--- src/rtl/top_pkg.sv ---
// Shared types and sizes for the serial ID-digit checker.
// Holds the receiver FSM state enum and the frame/window widths.
package top_pkg;

  localparam int DATA_BITS = 4;
  localparam int WINDOW_W  = 8;

  typedef enum logic [2:0] {
    IDLE,
    START,
    DATA,
    STOP,
    WAIT_HIGH
  } state_t;

endpackage

--- src/rtl/uart_rx_nibble.sv ---
// 4-bit LSB-first serial receiver: 2-FF synchronizer, FSM, tick/bit counters.
// Ports: clk, rst, rx in; data, bit_strobe, frame_done, framing_error out.
module uart_rx_nibble
  import top_pkg::*;
#(
  parameter int TICKS_PER_BIT = 16,
  parameter int HALF_BIT      = 8
) (
  input  logic                 clk,
  input  logic                 rst,
  input  logic                 rx,
  output logic [DATA_BITS-1:0] data,
  output logic                 bit_strobe,
  output logic                 frame_done,
  output logic                 framing_error
);

  localparam int CNT_W = $clog2(TICKS_PER_BIT);
  localparam int BIT_W = $clog2(DATA_BITS);

  // Start sample lands on the (HALF_BIT-1)th tick after entering START.
  localparam logic [CNT_W-1:0] START_TICK = CNT_W'(HALF_BIT - 2);
  localparam logic [CNT_W-1:0] LAST_TICK  = CNT_W'(TICKS_PER_BIT - 1);
  localparam logic [BIT_W-1:0] LAST_BIT   = BIT_W'(DATA_BITS - 1);

  logic [1:0] sync;
  logic       rxs;

  state_t               state, state_n;
  logic [CNT_W-1:0]     cnt, cnt_n;
  logic [BIT_W-1:0]     bit_cnt, bit_n;
  logic [DATA_BITS-1:0] data_n;
  logic                 strobe_n;
  logic                 done_n;
  logic                 ferr_n;

  // Preset to idle level so reset never looks like a start bit.
  always_ff @(posedge clk or posedge rst) begin
    if (rst) sync <= 2'b11;
    else     sync <= {sync[0], rx};
  end

  assign rxs = sync[1];

  always_ff @(posedge clk or posedge rst) begin
    if (rst) begin
      state         <= IDLE;
      cnt           <= '0;
      bit_cnt       <= '0;
      data          <= '0;
      bit_strobe    <= 1'b0;
      frame_done    <= 1'b0;
      framing_error <= 1'b0;
    end else begin
      state         <= state_n;
      cnt           <= cnt_n;
      bit_cnt       <= bit_n;
      data          <= data_n;
      bit_strobe    <= strobe_n;
      frame_done    <= done_n;
      framing_error <= ferr_n;
    end
  end

  always_comb begin
    state_n  = state;
    cnt_n    = cnt;
    bit_n    = bit_cnt;
    data_n   = data;
    strobe_n = 1'b0;
    done_n   = 1'b0;
    ferr_n   = 1'b0;
    unique case (state)
      IDLE: begin
        if (!rxs) begin
          state_n = START;
          cnt_n   = '0;
        end
      end
      START: begin
        if (cnt == START_TICK) begin
          cnt_n = '0;
          bit_n = '0;
          if (rxs) begin
            state_n = IDLE;
          end else begin
            strobe_n = 1'b1;
            state_n  = DATA;
          end
        end else begin
          cnt_n = cnt + 1'b1;
        end
      end
      DATA: begin
        if (cnt == LAST_TICK) begin
          cnt_n           = '0;
          strobe_n        = 1'b1;
          data_n[bit_cnt] = rxs;
          if (bit_cnt == LAST_BIT) state_n = STOP;
          else                     bit_n   = bit_cnt + 1'b1;
        end else begin
          cnt_n = cnt + 1'b1;
        end
      end
      STOP: begin
        if (cnt == LAST_TICK) begin
          cnt_n    = '0;
          strobe_n = 1'b1;
          done_n   = 1'b1;
          if (rxs) begin
            state_n = IDLE;
          end else begin
            ferr_n  = 1'b1;
            state_n = WAIT_HIGH;
          end
        end else begin
          cnt_n = cnt + 1'b1;
        end
      end
      WAIT_HIGH: begin
        if (rxs) state_n = IDLE;
      end
      default: state_n = IDLE;
    endcase
  end

endmodule

--- src/rtl/top.sv ---
// Serial ID checker: receives 4-bit digit frames, keeps a 2-digit window.
// Ports: clk, rst, rx in; match, framing_error, shift_window, frame_done, bit_strobe out.
module top
  import top_pkg::*;
#(
  parameter int CLK_FREQ_HZ   = 1_600_000,
  parameter int BAUD_RATE     = 100_000,
  parameter int ID_LAST_DIGIT = 6
) (
  input  logic                clk,
  input  logic                rst,
  input  logic                rx,
  output logic                match,
  output logic                framing_error,
  output logic [WINDOW_W-1:0] shift_window,
  output logic                frame_done,
  output logic                bit_strobe
);

  localparam int TICKS_PER_BIT = CLK_FREQ_HZ / BAUD_RATE;
  localparam int HALF_BIT      = TICKS_PER_BIT / 2;

  localparam logic [DATA_BITS-1:0] ID = DATA_BITS'(ID_LAST_DIGIT);

  logic [DATA_BITS-1:0] data;

  uart_rx_nibble #(
    .TICKS_PER_BIT(TICKS_PER_BIT),
    .HALF_BIT     (HALF_BIT)
  ) u_rx (
    .clk          (clk),
    .rst          (rst),
    .rx           (rx),
    .data         (data),
    .bit_strobe   (bit_strobe),
    .frame_done   (frame_done),
    .framing_error(framing_error)
  );

  // Latched during the frame_done cycle; data holds until the next frame.
  always_ff @(posedge clk or posedge rst) begin
    if (rst) begin
      shift_window <= '0;
      match        <= 1'b0;
    end else if (frame_done && !framing_error) begin
      shift_window <= {shift_window[WINDOW_W-DATA_BITS-1:0], data};
      match        <= (data == ID);
    end
  end

endmodule

--- config.mk ---
export PLATFORM = ihp-sg13g2
export DESIGN_NAME = top
export DESIGN_NICKNAME = d
export VERILOG_FILES = /design/src/rtl/top_pkg.sv /design/src/rtl/uart_rx_nibble.sv /design/src/rtl/top.sv
export SDC_FILE = /design/constraint.sdc
export NUM_CORES = 1
export LEC_CHECK = 0
export BUFFER_PORTS_ARGS = -buffer_cell sg13g2_buf_1
export CAP_MARGIN = 20
export CORE_MARGIN = 18
export CORE_UTILIZATION = 56
export CTS_BUF_LIST = sg13g2_buf_16
export CTS_CLUSTER_SIZE = 7
export DETAILED_ROUTE_END_ITERATION = 7
export PLACE_DENSITY_LB_ADDON = 0.2
export SLEW_MARGIN = 20
export SYNTH_ARGS = -nofsm -noshare
export SYNTH_HDL_FRONTEND = slang
export SYNTH_HIERARCHICAL = 1
export SYNTH_SLANG_ARGS = --single-unit
--- constraint.sdc ---
create_clock -name clk -period 1.1 [get_ports clk]
set_input_delay 0.22 -clock clk [delete_from_list [all_inputs] [get_ports clk]]
set_output_delay 0.22 -clock clk [all_outputs]
set_load 0.1 [all_outputs]
==> results of run 1 <==
==> cell type report <==
| class | instances | area [um2] |
|---|---|---|
| clock buffers | 5 | 227 |
| clock inverters | 1 | 5.44 |
| flip-flops and latches | 27 | 1320 |
| multi-input cells | 74 | 822 |
| inverters | 9 | 49.0 |
| repair buffers | 24 | 198 |
| fillers | 172 | 1180 |
==> cells in the final DEF, fill, tap and decap left out, types with 3 or more instances in the layout <==
cell type,count
nor2_1,5
nand2b_1,4
dfrbpq_1,27
nand2_1,9
o21ai_1,7
nand3_1,7
nor4_1,3
a21oi_1,8
buf_1,11
mux2_1,8
mux2_2,3
buf_2,13
inv_1,10
buf_16,5
==> registers in the layout, indices dropped and copies added (netlist names) <==
signal	count
u_rx/bit_strobe	1
u_rx/data	4
u_rx/frame_done	1
match	1
u_rx/framing_error	1
u_rx/sync	2
u_rx/state	3
shift_window	8
u_rx/cnt	4
u_rx/bit_cnt	2
==> layer usage <==
metal | GRT usage, % | share of wire, % | vias up
Metal5 | 0 | 0 | -
Metal4 | 0 | 1.9 | 0
Metal3 | 7.25 | 42 | 18
Metal2 | 14.0 | 56 | 397
Metal1 | - | - | 475
==> cell families after synthesis <==
kind of cell,Yosys count,synth area share (%)
and+or+nand+nor,43,18.4
DFF,27,58.5
AOI/OAI and AO/OA,20,8.90
buffers and inverters,13,5.21
muxes,11,9.06
==> through the flow <==
stage / power [mW] / area [um2]
after detailed placement: 1.92 / 2390
after global placement: 1.91 / 2390
after global routing: 2.96 / 2620
after floorplan: 1.86 / 2260
after CTS: 2.86 / 2620
final: 2.84 / 2620
==> final timing paths <==
path	from	end	cells after the start
worst max-delay path	u_rx/cnt[2]	u_rx/data[3]	4
worst min-delay path	rx	u_rx/sync[0]	2
worst max register to register	u_rx/cnt[2]	u_rx/data[3]	4
worst min register to register	u_rx/sync[0]	u_rx/sync[1]	0
max in group asynchronous	rst	u_rx/cnt[2]	3
min in group asynchronous	rst	shift_window[5]	2
==> repair_timing <==
action,in CTS,in global routing
setup buffers,0,0
gates resized for setup,0,1
setup endpoints to repair,0,3
==> power by group through the flow <==
stage                     clock network, mW  registers (mW)  logic, mW
after global routing                  0.979            1.55      0.425
final                                 0.925            1.54      0.378
after global placement                    0            1.55      0.367
after detailed placement                  0            1.55      0.373
after CTS                             0.942            1.54      0.375
after floorplan                           0            1.58      0.280
==> flow_summary_export.csv, run 1 <==
group,metric,value,unit
timing,setup_viol_count_final,0,
synth,synthFlopType,"dfrbpq_1",
synth,netlist_instances,114,
clock_network,clock_latency,130,ps
routing,wl_metal4,60,um
floorplan,initial_core_util,59.5,%
routing,vias_per_cell,6.36,
clock_network,cts-hold-fix-buffers,0,
pwr,p_int,2.29,mW
pwr,worst_ir_drop_vdd,20200,uV
pwr,powerDensity,1080,mW/mm2
pwr,pwr-share-clk,32.6,%
timing,worstMarginPinSlew,217,ps
pwr,power.leakage,91.6,nW
clock_network,root_buffer,"buf_16",
synth,synth_seq_area_share,58.5,%
timing,drv_fanout,0,
timing,fmax,967,MHz
setup_path,critPathKind,"reg -> reg",
floorplan,dieArea,0.00991,mm2
pwr,sw_frac_of_total,19.5,%
setup_path,endpoint_kind,"flop",
timing,fin_hold_ws,192,ps
routing,wl,3.17,mm
global_routing,grt_overflow,0,
timing,min_period,1030,ps
floorplan,row_count,16,
setup_path,rrSetupSlack,70,ps
setup_path,critical_path.max_stage_delay,240,ps
synth,syn_avg_cell_area,19.8,um2
global_routing,grt_pass1_vias,923,
place,gp_congestion,0.452,
timing,hold_viol,0,
layout,area_growth,16.0,%
synth,synth_area_leader_cell,"dfrbpq_1",
synth,ys_types,29,
clock_network,htree_num_levels,2,
synth,synth_fp_nets,117,
floorplan,fp.dieH,99.6,um
layout,final_util,69.0,%
routing,metal2Wirelength,1.78,mm
worst_hold_path,holdCritPathClass,"in -> reg",
synth,synth-seq-cells,27,
synth,yosysMostFrequentCell,"dfrbpq_1",
pwr,switchingPower,0.555,mW
synth,synthTopCellsByCount,"dfrbpq_1 (27), inv_1 (9), nand2_1 (9), a21oi_1 (8), mux2_1 (8)",
clock_network,tritoncts,"done",
routing,wl_metal3,1.33,mm
clock_network,cts_made_buffers,5,
routing,drt_iter0_markers,59,
floorplan,core_area,0.00380,mm2
setup_path,path_cells,"and4_2, and3_2, nand3_1, mux2_1",
place,pre_cts_ws,70.2,ps
clock_network,clock_sinks,27,
place,dp_hpwl,2.42,mm
routing,post-route-drc-count,0,
run,maxCapViolCount,0,
pwr,pwr-share-seq,54.2,%
layout,diodes,0,
routing,postRouteAntennaNets,0,
global_routing,grt_max_degree,9,
status,status,"finished clean",
synth,yosysWarnings,4,
clock_network,cts_max_path_buffers,2,
layout,drive_above_1_share,18.6,%
timing,fin_ws,66.3,ps
routing,drt-pass1-iter-count,4,
timing,post-route-period-util,94.0,%
routing,wl_per_cell,22.6,um
floorplan,num_tap_cells,0,
synth,netlist_area,0.00226,mm2
synth,synth_area_leaders,"dfrbpq_1 (58%), mux2_1 (6.4%), a21oi_1 (3.2%)",
setup_path,required,1120,ps
timing,finalSetupTns,0,ps
synth,synth_top_area_share,58.5,%
setup_path,cp_max_fo,6,
timing,maxSlewViolCount,0,
floorplan,pin_count,15,
routing,via_count,890,
layout,stdcell_count,140,
timing,relSlewSlack,91.4,%
global_routing,grt_first_pass_wirelength,5.41,mm
setup_path,path_buf_inv,0,
layout,fin_nets,144,
clock_network,clk_pin_slew_worst_paths,20,ps
timing,rsz0062_at_grt,"false",
setup_path,critPathTopFamily,"simple AND/OR/NAND/NOR gates",
setup_path,start_kind,"flop",
place,port_buffers,14,
setup_path,cp.arrival,1050,ps
floorplan,dieWidth,99.6,um
global_routing,grt_util_all_layers,5.11,%
timing,fin_worst_skew,1.20,ps
place,place_inst,134,
pwr,pwr-share-comb,13.3,%
setup_path,critPathSlowestCell,"and4_2",
global_routing,antenna_found_initial,0,
(Power assumes the default switching activity.)
==> inputs of run 2 (changes only) <==
ABC_AREA = 1   (was not set)
CORE_UTILIZATION = 57   (was 56)
==> run 2 against run 1 <==
  * Wire length increased by 14%
  * Sequential share of layout area decreased by 2.1 points
  * Register-to-register slack improved by 70 ps
  * Synthesized cell count increased by 33%
==> flow_summary_export.csv, run 2 <==
group,metric,value,unit
synth,synth_area_leaders,"dfrbpq_1 (56%), nand2_1 (9.9%), o21ai_1 (5.4%)",
timing,relSlewSlack,91.2,%
timing,drv_fanout,0,
timing,maxSlewViolCount,0,
layout,max_flop_register,"shift_window",
floorplan,fp.dieH,100,um
synth,netlist_instances,152,
setup_path,r2r-start,"u_rx/state[0]",
place,gp_congestion,0.465,
setup_path,critPathKind,"reg -> reg",
floorplan,dieWidth,100,um
pwr,powerDensity,1130,mW/mm2
timing,fmax,1030,MHz
synth,synth_area_leader_cell,"dfrbpq_1",
routing,wl_per_cell,20.5,um
synth,synth_top_area_share,56.1,%
synth,synth_fp_nets,155,
pwr,power.leakage,82.1,nW
setup_path,endpoint,"u_rx/data[2]",
synth,yosysMostFrequentCell,"nand2_1",
synth,synthFlopType,"dfrbpq_1",
setup_path,critPathSlowestCell,"dfrbpq_1",
synth,ys_types,18,
setup_path,start_kind,"flop",
clock_network,root_buffer,"buf_16",
worst_hold_path,whs_path_depth,2,
timing,min_period,967,ps
timing,worstMarginPinSlew,221,ps
setup_path,rrSetupSlack,130,ps
place,pre_cts_ws,83.4,ps
place,port_buffers,14,
global_routing,grt_pass1_vias,1056,
clock_network,cts-hold-fix-buffers,0,
routing,wl,3.60,mm
layout,diodes,0,
timing,setup_viol_count_final,0,
global_routing,grt_max_degree,9,
layout,largest_registers,"shift_window (8), u_rx/cnt (4), u_rx/data (4)",
clock_network,clock_sinks,27,
routing,drt-pass1-iter-count,4,
global_routing,grt_first_pass_wirelength,5.98,mm
setup_path,path_cells,"nor2_2, nand2_2, nor2_2, nand3_1, o21ai_1",
setup_path,reg2reg_depth,5,
timing,fin_worst_skew,1.37,ps
clock_network,clock_latency,130,ps
timing,rsz0062_at_grt,"false",
setup_path,crit_top_cell,"nor2_2",
run,maxCapViolCount,0,
routing,drt_iter0_markers,50,
floorplan,row_count,16,
floorplan,pin_count,15,
synth,yosysWarnings,4,
timing,post-route-period-util,87.9,%
routing,via_count,1028,
routing,post-route-drc-count,0,
layout,area_growth,16.2,%
routing,vias_per_cell,5.84,
layout,largest_register_ffs,8,
setup_path,cp_max_fo,7,
layout,drive_above_1_share,22.2,%
status,status,"finished clean",
timing,finalSetupTns,0,ps
clock_network,clk_pin_slew_worst_paths,20,ps
clock_network,tritoncts,"done",
global_routing,antenna_found_initial,0,
setup_path,cp.arrival,970,ps
setup_path,reg2reg_to,"u_rx/data[2]",
floorplan,dieArea,0.0101,mm2
layout,final_common_cell,"nand2_1",
routing,postRouteAntennaNets,0,
global_routing,grt_overflow,0,
worst_hold_path,holdCritPathClass,"in -> reg",
floorplan,initial_core_util,61.0,%
pwr,finalPower,3.09,mW
timing,fin_ws,133,ps
place,dp_hpwl,2.73,mm
floorplan,num_tap_cells,0,
setup_path,crit_start,"u_rx/state[0]",
layout,fillers,202,
synth,synthTopCellsByCount,"nand2_1 (32), dfrbpq_1 (27), inv_1 (20), nor2_1 (15), o21ai_1 (14)",
clock_network,cts_max_path_buffers,2,
setup_path,critical_path.max_stage_delay,230,ps
clock_network,cts_made_buffers,5,
layout,layout_common_cells,"nand2_1 (31), dfrbpq_1 (27), inv_1 (21)",
synth,synth-seq-cells,27,
global_routing,grt_util_all_layers,5.41,%
timing,hold_viol,0,
pwr,worst_ir_drop_vdd,6630,uV
floorplan,core_area,0.00386,mm2
setup_path,required,1100,ps
synth,synth_seq_area_share,56.1,%
layout,fin_nets,180,
setup_path,endpoint_kind,"flop",
synth,syn_avg_cell_area,15.5,um2
clock_network,htree_num_levels,2,
synth,netlist_area,0.00236,mm2
==> run 2: kinds of logic after synthesis <==
group,after synthesis,share of synthesized area (%)
AND/OR/NAND/NOR,80,29.1
flip-flops,27,56.1
buffers and inverters,24,6.70
AO/OA/AOI/OAI,21,8.08
==> run 2: critical path, delay by kind of cell (launching register included) <==
family	cells	cell delay, ps
compound gates	1	110
simple gates	4	490
flops	1	230
==> run 2: stage by stage <==
step	cells	cell area [um2]	utilization (%)	hold slack, ps
5_1_grt	176	2740	70.9	191
2_1_floorplan	152	2360	-	184
4_1_cts	176	2730	70.6	184
3_5_place_dp	170	2490	64.6	187
6_report	176	2740	70.9	190
3_3_place_gp	170	2490	64.6	191
==> run 2: worst min-delay path by stage <==
stage                 startpoint      endpoint  slack, ps
detailed placement  u_rx/sync[0]  u_rx/sync[1]        190
finish                        rx  u_rx/sync[0]        190
CTS                           rx  u_rx/sync[0]        180
floorplan           u_rx/sync[0]  u_rx/sync[1]        180
global route                  rx  u_rx/sync[0]        190
global placement    u_rx/sync[0]  u_rx/sync[1]        190
==> run 2: layout make-up <==
type	instances	area [um2]	share of cell area, %
timing repair buffer	19	161	5.90
multi-input combinational	101	887	32.4
clock inverter	1	5.44	0.199
inverter	23	134	4.90
sequential	27	1320	48.3
clock buffer	5	227	8.28
==> run 2: where the power goes <==
part           total [mW]  internal, mW  switching [mW]
combinational       0.519         0.177           0.342
sequential           1.63          1.53           0.108
clock               0.933         0.664           0.269
total                3.09          2.37           0.718
==> run 2: repair_timing <==
item,4_1_cts,5_1_grt
endpoints found under the setup margin,0,3
resized for setup,0,2
setup buffers,0,0
==> run 2: routing by layer <==
metal	routed length, um	GRT usage (%)	up-vias
Metal2	1940	14.2	451
Metal3	1560	8.18	25
Metal1	-	-	550
Metal4	93	0	2
Metal5	1	0	-
==> inputs of run 3 (changes only) <==
clock period = 1 ns   (was 1.1 ns; I/O delays follow)
==> run 3 against run 2 <==
  * Power grew 10%
  * Final area rose by 1.3%
  * Highest routed layer is now Metal4
  * Register-to-register slack worse by 70 ps
  * Wire length rose by 1.1%
  * Hold slack got worse by 20 ps
  * Worst setup slack got worse by 65 ps
  * Count of clock-buffer cells in the layout is the same
  * Clock skew about the same
  * Die area unchanged
==> flow_summary_export.csv, run 3 (synthesis gave the netlist of run 2 again) <==
group,metric,value,unit
global_routing,grt_first_pass_wirelength,6.19,mm
floorplan,dieWidth,100,um
layout,final_common_cell,"nand2_1",
place,dp_hpwl,2.76,mm
routing,drt-pass1-iter-count,4,
setup_path,reg2reg_depth,8,
clock_network,cts-hold-fix-buffers,0,
setup_path,critPathKind,"reg -> reg",
floorplan,dieArea,0.0101,mm2
setup_path,cp_max_fo,7,
floorplan,num_tap_cells,0,
place,postPlaceCellArea,0.00251,mm2
layout,fin_nets,185,
layout,area_growth,17.6,%
clock_network,root_buffer,"buf_16",
place,gp_congestion,0.450,
clock_network,htree_num_levels,2,
layout,layout_common_cells,"nand2_1 (31), dfrbpq_1 (25), inv_1 (21)",
layout,diodes,0,
floorplan,core_area,0.00386,mm2
timing,post-route-period-util,93.2,%
clock_network,tritoncts,"done",
timing,fin_worst_skew,1.50,ps
place,port_buffers,14,
layout,largest_registers,"shift_window (8), u_rx/cnt (4), u_rx/data (4)",
pwr,finalPower,3.40,mW
global_routing,grt_pass1_vias,1050,
pwr,power.leakage,85.9,nW
routing,post-route-drc-count,0,
routing,postRouteAntennaNets,0,
worst_hold_path,whs_path_depth,2,
routing,vias_per_cell,5.81,
global_routing,grt_overflow,0,
routing,via_count,1052,
floorplan,fp.dieH,100,um
setup_path,endpoint_kind,"flop",
timing,setup_viol_count_final,0,
timing,min_period,932,ps
clock_network,clock_sinks,27,
setup_path,cp.arrival,950,ps
layout,drive_above_1_share,22.7,%
routing,wl,3.64,mm
run,maxCapViolCount,0,
layout,largest_register_ffs,8,
setup_path,start_kind,"flop",
floorplan,row_count,16,
global_routing,grt_max_degree,9,
clock_network,cts_max_path_buffers,2,
status,status,"finished clean",
pwr,worst_ir_drop_vdd,11900,uV
setup_path,required,1020,ps
timing,hold_viol,0,
timing,drv_fanout,0,
timing,worstMarginPinSlew,233,ps
worst_hold_path,holdCritPathClass,"in -> reg",
clock_network,clk_pin_slew_worst_paths,20,ps
floorplan,pin_count,15,
layout,final_area,0.00277,mm2
pwr,powerDensity,1230,mW/mm2
timing,finalSetupTns,0,ps
floorplan,initial_core_util,61.0,%
timing,maxSlewViolCount,0,
timing,rsz0062_at_grt,"false",
clock_network,clock_latency,130,ps
layout,fillers,182,
routing,drt_iter0_markers,97,
timing,fmax,1070,MHz
clock_network,cts_made_buffers,5,
timing,relSlewSlack,90.7,%
global_routing,grt_util_all_layers,5.67,%
global_routing,antenna_found_initial,0,
layout,max_flop_register,"shift_window",
routing,wl_per_cell,20.1,um
[run 3: power breakdown]
part	switching [mW]	internal, mW
registers	0.115	1.69
clock network	0.288	0.731
logic	0.373	0.212
[run 3: stage by stage]
stage / utilization [%] / hold slack (ps) / setup WS (ps) / std cells
3_5_place_dp: 65.0 / 185 / 1.14 / 172
6_report: 71.8 / 170 / 68.3 / 181
3_3_place_gp: 65.0 / 185 / 34.4 / 172
5_1_grt: 71.8 / 176 / 3.43 / 181
2_1_floorplan: - / 184 / 21.4 / 152
4_1_cts: 71.1 / 163 / 0.556 / 178
[run 3: area by class of cell]
cell class              instances  area (um2)  share of cell area [%]
flip-flops and latches         27        1330                    47.8
clock buffers                   5         227                    8.18
repair buffers                 24         200                    7.20
multi-input cells             101         880                    31.7
clock inverters                 1        5.44                   0.196
inverters                      23         134                    4.84
[run 3: worst max-delay path, stage by stage, from the launching register on]
cell and delay, ps:
dfrbpq_2 210, nor2_2 100, buf_1 110, nand3_1 120, nand2_1 90, inv_1 50
nand3_1 50, nand2_1 50, nand2_1 30
[run 3: worst paths after layout]
path	slack [ps]	end	start
max	70	u_rx/state[0]	u_rx/state[0]
min	170	u_rx/sync[0]	rx
max reg2reg	70	u_rx/state[0]	u_rx/state[0]
min reg2reg	190	u_rx/sync[1]	u_rx/sync[0]
max in group asynchronous	400	u_rx/cnt[0]	rst
min in group asynchronous	290	shift_window[4]	rst
[run 3: per-layer routing]
metal / GRT usage [%] / wire [um] / vias to the layer above
Metal1: - / - / 563
Metal2: 15.3 / 1970 / 470
Metal3: 8.29 / 1610 / 19
Metal4: 0 / 57 / 0
Metal5: 0 / 0 / -
[run 3: repair_timing]
item,4_1_cts,5_1_grt
pin swaps,0,2
setup buffers,0,3
endpoints found under the setup margin,1,10
resized for setup,1,2
